**src/rtl/sp_bank_responder.sv**
```systemverilog
// Memory end of one scratchpad bank: arbitrates the write FIFO and read-request FIFO
// onto a single-port SRAM and returns read rows with their tags on a valid/ready channel.
module sp_bank_responder #(
    parameter int ROW_S_W      = 5,
    parameter int BITS_PER_ROW = 64,
    parameter int TAG_W        = 4,
    parameter int SRAM_LAT     = 2
) (
    input  logic                    CLK,
    input  logic                    nRST,

    input  logic                    wFIFO_empty,
    input  logic [ROW_S_W-1:0]      wFIFO_row,
    input  logic [BITS_PER_ROW-1:0] wFIFO_data,
    output logic                    wFIFO_REN,

    input  logic                    rFIFO_empty,
    input  logic [ROW_S_W-1:0]      rFIFO_row,
    input  logic [TAG_W-1:0]        rFIFO_tag,
    output logic                    rFIFO_REN,

    output logic                    bank_en,
    output logic                    bank_wen,
    output logic [ROW_S_W-1:0]      bank_row,
    output logic [BITS_PER_ROW-1:0] bank_wdata,
    input  logic [BITS_PER_ROW-1:0] bank_rdata,

    output logic                    rsp_valid,
    output logic [BITS_PER_ROW-1:0] rsp_data,
    output logic [TAG_W-1:0]        rsp_tag,
    input  logic                    rsp_ready,

    output logic                    busy
);

    typedef enum logic [2:0] {
        IDLE,
        WRITE,
        READ_ISSUE,
        READ_WAIT,
        RESP
    } stateT;

    typedef enum logic {
        GRANT_WRITE,
        GRANT_READ
    } grantT;

    stateT            state;
    grantT            lastGrant;
    logic [2:0]       latCnt;
    logic [TAG_W-1:0] tagLatch;
    logic             grantWrite;
    logic             grantRead;

    // Write wins when alone, on a same-row hazard, or when it is its round-robin turn.
    // Gating with nRST keeps a FIFO from being popped while the bank is held in reset.
    always_comb begin
        // NOTE: every signal assigned in always_comb gets a default first so no latch is inferred.
        grantWrite = 1'b0;
        grantRead  = 1'b0;
        if (nRST && state == IDLE) begin
            if (!wFIFO_empty &&
                (rFIFO_empty || wFIFO_row == rFIFO_row || lastGrant == GRANT_READ)) begin
                grantWrite = 1'b1;
            end else if (!rFIFO_empty) begin
                grantRead = 1'b1;
            end
        end
    end

    assign wFIFO_REN = grantWrite;
    assign rFIFO_REN = grantRead;

    always_ff @(posedge CLK or negedge nRST) begin
        if (!nRST) begin
            state      <= IDLE;
            lastGrant  <= GRANT_READ;
            latCnt     <= '0;
            tagLatch   <= '0;
            bank_en    <= 1'b0;
            bank_wen   <= 1'b0;
            bank_row   <= '0;
            bank_wdata <= '0;
            rsp_valid  <= 1'b0;
            rsp_data   <= '0;
            rsp_tag    <= '0;
            busy       <= 1'b0;
        end else begin
            // NOTE: sequential state uses non-blocking assignments so every register
            // samples pre-edge values regardless of statement order.
            case (state)
                IDLE: begin
                    if (grantWrite) begin
                        bank_en    <= 1'b1;
                        bank_wen   <= 1'b1;
                        bank_row   <= wFIFO_row;
                        bank_wdata <= wFIFO_data;
                        lastGrant  <= GRANT_WRITE;
                        busy       <= 1'b1;
                        state      <= WRITE;
                    end else if (grantRead) begin
                        bank_en    <= 1'b1;
                        bank_wen   <= 1'b0;
                        bank_row   <= rFIFO_row;
                        tagLatch   <= rFIFO_tag;
                        lastGrant  <= GRANT_READ;
                        busy       <= 1'b1;
                        state      <= READ_ISSUE;
                    end
                end

                WRITE: begin
                    bank_en  <= 1'b0;
                    bank_wen <= 1'b0;
                    busy     <= 1'b0;
                    state    <= IDLE;
                end

                READ_ISSUE: begin
                    bank_en <= 1'b0;
                    latCnt  <= 3'(SRAM_LAT - 1);
                    state   <= READ_WAIT;
                end

                // latCnt reaches zero in the cycle the SRAM presents the row.
                READ_WAIT: begin
                    if (latCnt == 3'd0) begin
                        rsp_data  <= bank_rdata;
                        rsp_tag   <= tagLatch;
                        rsp_valid <= 1'b1;
                        state     <= RESP;
                    end else begin
                        latCnt <= latCnt - 3'd1;
                    end
                end

                RESP: begin
                    if (rsp_ready) begin
                        rsp_valid <= 1'b0;
                        busy      <= 1'b0;
                        state     <= IDLE;
                    end
                end

                default: begin
                    bank_en   <= 1'b0;
                    rsp_valid <= 1'b0;
                    busy      <= 1'b0;
                    state     <= IDLE;
                end
            endcase
        end
    end

endmodule

```
**config.mk**
```make
export PLATFORM = asap7
export DESIGN_NAME = sp_bank_responder
export DESIGN_NICKNAME = d
export VERILOG_FILES = /design/src/rtl/sp_bank_responder.sv
export SDC_FILE = /design/constraint.sdc
export NUM_CORES = 1
export LEC_CHECK = 0
export ABC_AREA = 1
export BUFFER_PORTS_ARGS = -buffer_cell BUFx2_ASAP7_75t_R
export CORE_MARGIN = 1
export CORE_UTILIZATION = 51
export CORNER = BC
export CTS_CLUSTER_DIAMETER = 15
export DETAILED_ROUTE_END_ITERATION = 8
export PLACE_DENSITY_LB_ADDON = 0.3
export SETUP_SLACK_MARGIN = 30.0
export SYNTH_ARGS = -nofsm -noshare
export SYNTH_HDL_FRONTEND = slang
export SYNTH_SLANG_ARGS = --single-unit
```
**constraint.sdc**
```tcl
# times in ps, capacitances in fF
create_clock -name CLK -period 210 [get_ports CLK]
set_input_delay 31.5 -clock CLK [delete_from_list [all_inputs] [get_ports CLK]]
set_output_delay 31.5 -clock CLK [all_outputs]
set_load 1 [all_outputs]
```
==> metrics.csv, run 1 <==
stage,metric,value,unit
die,die height,16.0,um
routing,final wirelength,2.99,mm
critical_path,Crit. Startpoint,lastGrant$_DFFE_PN1P_,
pwr,Power Density,36600,nW/um2
routing,DRT Pass-1 Iters,4,
min_path,HP Class,input port to async pin,
clock_network,TritonCTS clock tree,done,
die,I/O Pins,290,
placed_design,GP Congestion,0.577,
routing,First DRT Iteration DRCs,310,
finish,Layout area overhead,56.9,%
critical_path,worst r2r src,lastGrant$_DFFE_PN1P_,
global_routing,first-pass GRT wire length,4.28,mm
clock_network,clk slew on worst S/H paths,14,ps
die,placement row count,51,
finish,nets,1516,
critical_path,CP max FO,2,
placed_design,Post-DP HPWL,1.82,mm
routing,Antenna Nets Post-Route,0,
timing,post-route setup slack,-5.06,ps
global_routing,vias in the first global route,8600,
timing,endpoints failing setup,2,
die,DIE WIDTH,16.0,um
synth,Post-Syn Area,100,um2
critical_path,critical path arrival,184,ps
timing,fin crit share,102,%
synth,synth unique cells,26,
outcome,outcome,"finished, violations left",
critical_path,"Worst Path Class, Setup",flip-flop to output port,
timing,clock period minus worst slack,215,ps
synth,"Seq/Total Area, Yosys",57.4,%
critical_path,Worst setup SP type,flip-flop,
pwr,worst vdd ir,9.97,mV
finish,Antenna Diode Count,0,
clock_network,CTS sink count,152,
routing,# DRC,0,
pwr,Final Power,5760,uW
finish,post-layout util,81.7,%
placed_design,Buffers on Ports,289,
timing,RSZ-0062 raised after global routing,true,
die,die area,257,um2
timing,Slew @ Worst Pin,211,ps
finish,area of the multi-input gates,32.5,um2
die,Core Area,193,um2
synth,YS warnings,1,
synth,syn avg cell area,0.142,um2
placed_design,Inst Count DP,1231,
synth,Mapped Cells,707,
clock_network,Worst-Skew Late Latency,61,ps
finish,post-route insts no fill,1484,
timing,Max Clock Freq,4650,MHz
routing,routed length per instance,2.01,um
critical_path,CP required,179,ps
global_routing,gr ovfl total,0,
synth,synthesized flop and latch total,152,
global_routing,largest net degree at the start of global routing,85,
finish,Fill cells,790,
clock_network,Root Driver,BUFx4,
run,max-cap viol count,0,
finish,share of layout cells above drive strength 1,43.1,%
global_routing,Tot GR Track Use,12.8,%
timing,relative slew slack,34.1,%
pwr,leakage power,0.0802,uW
outcome,failing checks,negative setup slack,
placed_design,dpl ws,8.52,ps
clock_network,Clock Path Buffers,2,
routing,vias post-DR,9531,
critical_path,Worst Setup End Kind,output port,
timing,Final Max Tran Viols,0,
finish,register area,57.6,um2
routing,via/cell ratio,6.42,
clock_network,clock buffer count from CTS,17,
clock_network,# H-tree levels,4,
timing,Final Hold Vio Count,0,
timing,Sum Neg Setup Slack,-8.19,ps
die,Starting Density,52.1,%
timing,clock skew,4.00,ps
-- final cells by class --
cell class	count	area share, %
timing repair buffer	537	29.0
tie	152	4.22
clock inverter	12	0.704
inverter	162	4.54
multi-input combinational	347	20.6
clock buffer	20	2.41
sequential	152	36.6
tap	102	1.89
-- cells in the final DEF (no fill, tap or decap), drive strengths merged, types with 3 or more instances in the layout --
master,instances
NAND2,15
AOI21,4
INV,174
BUF,557
NOR2,19
TIEHI,152
XOR2,4
DFFASRHQN,152
OAI21,14
XNOR2,4
AND2,3
AO21,144
AND3,133
-- worst max-delay path, stage by stage (launching register included) --
cell,delay (ps)
DFFASRHQNx1,39
INVx1,12
NOR2x1,12
AOI21x1,17
BUFx6f,17
NOR2x2,8
BUFx3,14
-- metal layers --
metal	track usage, %	wire (um)
M7	0	0
M5	5.51	183
M2	26.9	836
M4	5.05	471
M3	25.8	1500
M6	0	0
-- power breakdown --
part	internal [uW]	total, uW	switching [uW]	leakage (uW)
combinational	1480	2850	1360	0.0587
sequential	1740	1920	177	0.0171
clock	534	997	463	0.00440
total	3750	5760	2000	0.0802
-- cells in the mapped netlist (all sizes together) --
cell       number  area, um2
XOR2            4      0.642
DFFASRHQN     152       57.6
NOR3            1      0.160
OAI21          14       1.63
AND2            3      0.262
INV           162       7.10
OR3             1     0.0875
OR2             1     0.0875
AO32            1      0.117
NAND3           2      0.321
NAND2          15       1.37
XNOR2           4      0.642
AND3          133       11.6
TIEHI           1     0.0437
NOR2           19       1.72
AOI21           4      0.467
AO21          144       12.6
BUF            45       3.72
OA211           1      0.117
-- stage by stage --
stage	area [um2]	hold slack, ps
2_1_floorplan	108	5.71
3_3_place_gp	130	38.7
3_5_place_dp	130	39.1
4_1_cts	150	0.0984
5_1_grt	157	-0.809
6_report	157	1.69
-- state kept, by name, indices dropped and copies added (netlist names) --
signal / flops
bank_wdata: 64
rsp_data: 64
busy: 1
rsp_valid: 1
lastGrant: 1
bank_wen: 1
bank_en: 1
state: 3
rsp_tag: 4
bank_row: 5
tagLatch: 4
latCnt: 3
-- logic make-up after synthesis --
family,after synthesis,share of synthesized area (%)
other cells,1,0.0436
xor+xnor,8,1.28
buf+inv,207,10.8
compound gates,164,14.9
flops,152,57.4
simple gates,175,15.6
-- what timing repair did --
item | in CTS | in global routing
cloned | 2 | 20
setup endpoints to repair | 148 | 137
gates resized for setup | 34 | 84
setup buffers | 14 | 18
hold endpoints to repair | 164 | 15
hold buffers | 158 | 9
pin swaps | 11 | 32
-- path summary, 6_finish.rpt --
| kind | end | slack, ps | depth (start not counted) |
|---|---|---|---|
| max in group asynchronous | lastGrant$_DFFE_PN1P_ | 119 | 4 |
| min in group CLK | rsp_data[28]$_DFFE_PN0P_ | 3 | 4 |
| setup / recovery | rFIFO_REN | -5 | 6 |
| setup reg to reg | bank_wdata[4]$_DFFE_PN0P_ | 10 | 9 |
| hold / removal | rsp_data[58]$_DFFE_PN0P_ | 2 | 4 |
| hold reg to reg | bank_wen$_DFFE_PN0P_ | 41 | 1 |
Power figures use the tool's default switching activity.
==> run 2, diff against run 1 <==
Settings changed: PLACE_DENSITY set to 0.82, PLACE_DENSITY_LB_ADDON 0.3 to unset.
Clock period 210 ps to 200 ps, I/O delays scaled along.
==> run 2 against run 1 <==
The flow finishes with violations (negative hold slack, negative setup slack). Setup slack worse by 13 ps. Total power is 9.7% higher. Clock skew is 0.60 ps lower. Sequential power is 6% higher. Largest cell class unchanged.
==> metrics.csv, run 2 (synthesized netlist as in run 1, its figures left out) <==
stage,metric,value,unit,change
die,DIE WIDTH,16.0,um,unchanged
timing,post-route setup slack,-17.7,ps,-12.7 ps
placed_design,dpl cell area,131,um2,+0.81%
timing,fin crit share,109,%,
clock_network,TritonCTS clock tree,done,,
critical_path,CP max FO,3,,+1
finish,post-layout util,85.2,%,+3.5 points
critical_path,CP max stage delay,46,ps,+7 ps
global_routing,Tot GR Track Use,15.3,%,+2.5 points
critical_path,worst-path cell chain,"AND2x2, AND3x4, NAND2x2, NOR2x2, BUFx3",,
critical_path,"Worst Path Class, Setup",flip-flop to output port,,
die,I/O Pins,290,,unchanged
die,Starting Density,52.1,%,unchanged
placed_design,Inst Count DP,1239,,+0.65%
routing,Antenna Nets Post-Route,0,,unchanged
routing,final wirelength,3.52,mm,+18%
routing,M4 WL,566,um,+20%
clock_network,Clock Path Buffers,2,,unchanged
critical_path,R2R depth,9,,unchanged
critical_path,critical path arrival,188,ps,+4 ps
global_routing,largest net degree at the start of global routing,81,,-4.7%
finish,"commonest cells after routing, fill and taps aside","BUFx2, INVx1, DFFASRHQNx1, TIEHIx1, AO21x1",,
clock_network,# H-tree levels,4,,unchanged
routing,top sig layer,M6,,
finish,post-route insts no fill,1536,,+3.5%
routing,vias post-DR,10246,,+7.5%
critical_path,slowest CP cell,DFFASRHQNx1,,
placed_design,Post-DP HPWL,1.83,mm,+0.20%
outcome,outcome,"finished, violations left",,
finish,Layout area overhead,63.6,%,
finish,final instance area,164,um2,+4.3%
timing,relative slew slack,41.7,%,+7.7 points
timing,Final Hold Vio Count,1,,+1
finish,"commonest non-fill, non-tap cell in the layout",BUFx2,,
timing,clock skew,3.40,ps,-0.596 ps
timing,final hold slack,-0.0838,ps,-1.78 ps
critical_path,worst r2r src,state[0]$_DFFE_PN0P_,,
pwr,leakage power,0.0885,uW,+10%
die,Core Area,193,um2,unchanged
timing,RSZ-0062 raised after global routing,true,,
placed_design,Buffers on Ports,289,,unchanged
timing,Slew @ Worst Pin,186,ps,-24.5 ps
clock_network,CTS sink count,152,,unchanged
timing,Final Max Tran Viols,0,,unchanged
pwr,Power Density,38500,nW/um2,+5.2%
critical_path,Worst Setup End Kind,output port,,
timing,clock period minus worst slack,218,ps,
finish,Antenna Diode Count,0,,unchanged
finish,Regs by FF count,"bank_wdata: 64 flops, rsp_data: 64 flops, bank_row: 5 flops",,
timing,Max Clock Freq,4590,MHz,
routing,DRT Pass-1 Iters,4,,unchanged
routing,DR WL M3,1.82,mm,+21%
critical_path,worst reg2reg setup slack,2,ps,-8 ps
critical_path,Top delay family on crit path,simple AND/OR/NAND/NOR gates,,
timing,endpoints failing setup,2,,unchanged
critical_path,Worst setup SP type,flip-flop,,
critical_path,critical path depth in cells,5,,-1
routing,routed length per instance,2.29,um,+14%
finish,Fill cells,611,,-23%
global_routing,vias in the first global route,9507,,+11%
routing,wl on M2,928,um,+11%
placed_design,GP Congestion,0.579,,+0.40%
finish,share of layout cells above drive strength 1,45.7,%,+2.6 points
critical_path,crit path buf inv count,1,,-2
clock_network,Worst-Skew Late Latency,62,ps,about the same
critical_path,worst reg2reg endpoint,bank_row[0]$_DFFE_PN0P_,,
finish,area of the multi-input gates,32.8,um2,+0.90%
die,die area,257,um2,unchanged
clock_network,clock buffer count from CTS,17,,unchanged
finish,nets,1569,,+3.5%
critical_path,CP required,170,ps,-8 ps
min_path,HP Class,input port to async pin,,
global_routing,first-pass GRT wire length,5.01,mm,+17%
run,max-cap viol count,0,,unchanged
outcome,failing checks,"negative hold slack, negative setup slack",,
routing,# DRC,0,,unchanged
finish,register area,57.6,um2,unchanged
pwr,worst vdd ir,12.1,mV,+22%
clock_network,clk slew on worst S/H paths,12,ps,-2 ps
clock_network,Root Driver,BUFx4,,
routing,via/cell ratio,6.67,,+3.9%
global_routing,gr ovfl total,0,,unchanged
routing,First DRT Iteration DRCs,291,,-6.1%
timing,Sum Neg Setup Slack,-31.2,ps,-23.0 ps
die,placement row count,51,,unchanged
die,die height,16.0,um,unchanged
==> run 2: cell types whose count changed in the layout (fill, tap and decap cells not counted), moves of 3 or more <==
cell     before  now
BUFx12        0    3
BUFx12f      19   31
BUFx2       455  488
BUFx3        29   35
BUFx6f       30   33
INVx2         1    4
INVx5         6    2
NOR2x1       13    9
NOR2x2        6   10
==> run 2: worst max-delay path by stage <==
stage                               start                         end  slack (ps)
global placement     state[2]$_DFFE_PN0P_     bank_row[4]$_DFFE_PN0P_           9
detailed placement           rFIFO_row[3]  bank_wdata[14]$_DFFE_PN0P_           7
finish               state[0]$_DFFE_PN0P_                   rFIFO_REN         -18
CTS                 lastGrant$_DFFE_PN1P_                   rFIFO_REN         -15
floorplan            state[1]$_DFFE_PN0P_    rsp_data[25]$_DFFE_PN0P_          18
global route        lastGrant$_DFFE_PN1P_                   rFIFO_REN         -24
==> run 2: worst reg2reg max path, stage delays in order (launching register included) <==
cell	delay, ps
DFFASRHQNx1	46
AND2x2	21
AND3x4	24
BUFx4f	16
BUFx12f	16
INVx2	9
AOI21x1	15
BUFx6f	18
OAI21x1	11
OAI21x1	10
==> run 2: power by group <==
group          total, uW  switching (uW)  internal (uW)
clock               1080             466            610
sequential          2030             207           1830
combinational       3210            1540           1670
==> run 2: metal layers <==
layer,vias to the layer above,GRT usage (%)
M1,3505,-
M2,5305,30.5
M3,1213,32.6
M4,221,5.75
M5,2,6.15
M6,0,0
M7,-,0
==> run 2: repair_timing <==
action,CTS,global route
cloned,26,8
setup buffers,23,9
hold buffers,187,13
pin swaps,51,41
setup endpoints to repair,149,151
gates resized for setup,108,42
endpoints found under the hold margin,237,29
==> run 2: area by class of cell <==
class / instances / share of cell area, %
Clock buffer: 22 / 2.57
Clock inverter: 9 / 0.462
Inverter: 162 / 4.35
Multi-Input combinational cell: 347 / 20.0
Sequential cell: 152 / 35.1
Tap cell: 102 / 1.81
Tie cell: 152 / 4.05
Timing Repair Buffer: 590 / 31.7
==> run 2: through the flow <==
step	setup slack [ps]	power [uW]	hold WS, ps
final	-17.7	6320	-0.0838
after global routing	-24.0	6460	-0.537
after CTS	-14.9	5960	0.00242
after detailed placement	6.73	4420	38.9
after global placement	8.59	4390	38.4
after floorplan	17.6	3630	4.21
==> run 3, diff against run 2 <==
Settings changed: BUFFER_PORTS_ARGS -buffer_cell BUFx2_ASAP7_75t_R to unset, CORE_UTILIZATION 51 to 63, DONT_BUFFER_PORTS set to 1, PLACE_DENSITY 0.82 to 0.81.
==> run 3 against run 2 <==
The run ends with negative hold slack, max-slew violations, negative setup slack unresolved. Worst hold slack worse by 10 ps. Clock skew grew 0.41 ps. Sequential share of layout area is 3.0 points higher. Utilization grew 11 points. Non-clock buffer count shrank 171. Final area shrank 7.9%. Combinational power fell by 16%. Sequential power is essentially flat. Setup slack better by 6.3 ps. Sequential cell count stayed put. Critical path type unchanged.
==> metrics.csv, run 3 (synthesized netlist as in run 1, its figures left out) <==
stage,metric,value,unit,change
global_routing,largest net degree at the start of global routing,153,,+89%
timing,endpoints failing setup,53,,+51
finish,post-layout util,96.7,%,+11 points
global_routing,first-pass GRT wire length,4.44,mm,-11%
clock_network,clock buffer count from CTS,17,,unchanged
placed_design,Inst Count DP,929,,-25%
die,Core Area,156,um2,-19%
finish,"commonest cells after routing, fill and taps aside","BUFx2, INVx1, DFFASRHQNx1, TIEHIx1, AO21x1",,
critical_path,"Worst Path Class, Setup",flip-flop to output port,,
timing,Final Max Tran Viols,93,,+93
routing,# DRC,0,,unchanged
timing,clock skew,3.81,ps,+0.406 ps
routing,final wirelength,4.24,mm,+20%
pwr,worst vdd ir,14.0,mV,+16%
outcome,failing checks,"negative hold slack, max-slew violations, negative setup slack",,
routing,First DRT Iteration DRCs,521,,+79%
routing,routed length per instance,3.13,um,+36%
finish,final instance area,151,um2,-7.9%
finish,nets,1399,,-11%
timing,post-route setup slack,-11.5,ps,+6.25 ps
critical_path,CP required,170,ps,about the same
finish,post-route insts no fill,1356,,-12%
finish,"commonest non-fill, non-tap cell in the layout",BUFx2,,
critical_path,Top delay family on crit path,simple AND/OR/NAND/NOR gates,,
timing,final hold slack,-10.4,ps,-10.3 ps
routing,via/cell ratio,7.94,,+19%
critical_path,worst-path cell chain,"AND2x2, AND3x4, NAND2x2, NOR2x2",,
placed_design,Post-DP HPWL,1.66,mm,-9.2%
min_path,HP Class,input port to async pin,,
outcome,outcome,"finished, violations left",,
run,max-cap viol count,0,,unchanged
die,placement row count,46,,-9.8%
timing,Final Hold Vio Count,3,,+2
timing,Max Clock Freq,4730,MHz,+3.0%
finish,Antenna Diode Count,0,,unchanged
clock_network,TritonCTS clock tree,done,,
critical_path,CP max FO,5,,+2
timing,clock period minus worst slack,211,ps,-6.25 ps
clock_network,Clock Path Buffers,2,,unchanged
critical_path,CP max stage delay,46,ps,about the same
pwr,Gate power share,45.8,%,-5.0 points
critical_path,crit path buf inv count,0,,-1
critical_path,Worst setup SP type,flip-flop,,
die,die height,14.6,um,-8.8%
die,I/O Pins,290,,unchanged
placed_design,Buffers on Ports,0,,-100%
critical_path,Worst Setup End Kind,output port,,
finish,Layout area overhead,50.6,%,
timing,RSZ-0062 raised after global routing,true,,
critical_path,critical path arrival,181,ps,-6 ps
timing,relative slew slack,-9.27,%,-51 points
clock_network,clk slew on worst S/H paths,14,ps,+2 ps
global_routing,gr ovfl total,0,,unchanged
die,die area,214,um2,-17%
routing,Antenna Nets Post-Route,0,,unchanged
global_routing,Tot GR Track Use,16.8,%,+1.5 points
die,DIE WIDTH,14.6,um,-8.8%
global_routing,vias in the first global route,8086,,-15%
clock_network,CTS sink count,152,,unchanged
pwr,Power Density,39200,nW/um2,+1.8%
pwr,leakage power,0.0800,uW,-9.6%
finish,Fill cells,238,,-61%
pwr,P_sw,2210,uW,about the same
routing,vias post-DR,10767,,+5.1%
placed_design,dpl cell area,109,um2,-17%
finish,area of the multi-input gates,32.8,um2,about the same
clock_network,Worst-Skew Late Latency,62,ps,about the same
placed_design,GP Congestion,0.579,,about the same
die,Starting Density,64.2,%,+12 points
finish,share of layout cells above drive strength 1,38.1,%,-7.6 points
timing,Slew @ Worst Pin,350,ps,+163 ps
critical_path,slowest CP cell,DFFASRHQNx1,,
routing,DRT Pass-1 Iters,5,,+1
pwr,switch share,37.3,%,+2.3 points
finish,Regs by FF count,"bank_wdata: 64 flops, rsp_data: 64 flops, bank_row: 5 flops",,
timing,fin crit share,106,%,-3.1 points
clock_network,# H-tree levels,4,,unchanged
pwr,part of the power in registers,34.9,%,+2.7 points
finish,register area,57.6,um2,unchanged
pwr,Int Pwr,3710,uW,-9.7%
pwr,clock network fraction of design power,19.3,%,+2.3 points
clock_network,Root Driver,BUFx4,,
[run 3: final timing paths]
check,start,end,slack [ps],depth (start not counted)
max,state[2]$_DFFE_PN0P_,rFIFO_REN,-11,4
min,nRST,rsp_data[7]$_DFFE_PN0P_,-10,3
max reg2reg,lastGrant$_DFFE_PN1P_,bank_wdata[58]$_DFFE_PN0P_,-10,10
min reg2reg,busy$_DFFE_PN0P_,busy$_DFFE_PN0P_,42,1
max in group asynchronous,nRST,lastGrant$_DFFE_PN1P_,43,3
min in group CLK,bank_rdata[4],rsp_data[4]$_DFFE_PN0P_,1,4
[run 3: cell type report]
type	count	area share, %
clock buffer	23	3.01
clock inverter	8	0.463
inverter	162	4.74
multi-input combinational	348	21.7
sequential	152	38.1
tap	92	1.78
tie	152	4.40
timing repair buffer	419	25.8
[run 3: metrics by stage]
stage	total power (uW)	setup TNS (ps)	hold slack (ps)	setup slack (ps)
final	5920	-235	-10.4	-11.5
after global routing	5980	-294	-5.18	-13.2
after CTS	5350	-6.05	-19.7	-5.52
after detailed placement	3840	0	21.0	16.0
after global placement	3800	0	21.0	21.1
after floorplan	3630	0	4.21	17.6
[run 3: repair_timing]
action,in CTS,in global routing
endpoints found under the setup margin,147,150
endpoints found under the hold margin,294,107
gates cloned,17,7
hold buffers,200,136
pin swaps,34,50
setup buffers,21,15
[run 3: worst min-delay path, stage by stage]
cell   delay, ps
BUFx2         11
BUFx2         13
BUFx8         24
[run 3: layer usage]
layer  wire length (um)  up-vias  GRT usage [%]  share of wire, %
M7                    0        -              0                 0
M6                    6        0              0              0.14
M5                  369       16           6.32               8.7
M4                  882      379           7.91                21
M3                 2090     1919           36.1                49
M2                  888     5287           32.2                21
M1                    -     3166              -                 -
[run 3: power by group through the flow]
stage                     clock network [uW]  logic (uW)  registers, uW
final                                   1140        2710           2060
after global routing                    1160        2740           2070
after CTS                               1110        2230           2010
after detailed placement                   0        1810           2030
after global placement                     0        1780           2020
after floorplan                            0        1630           2010
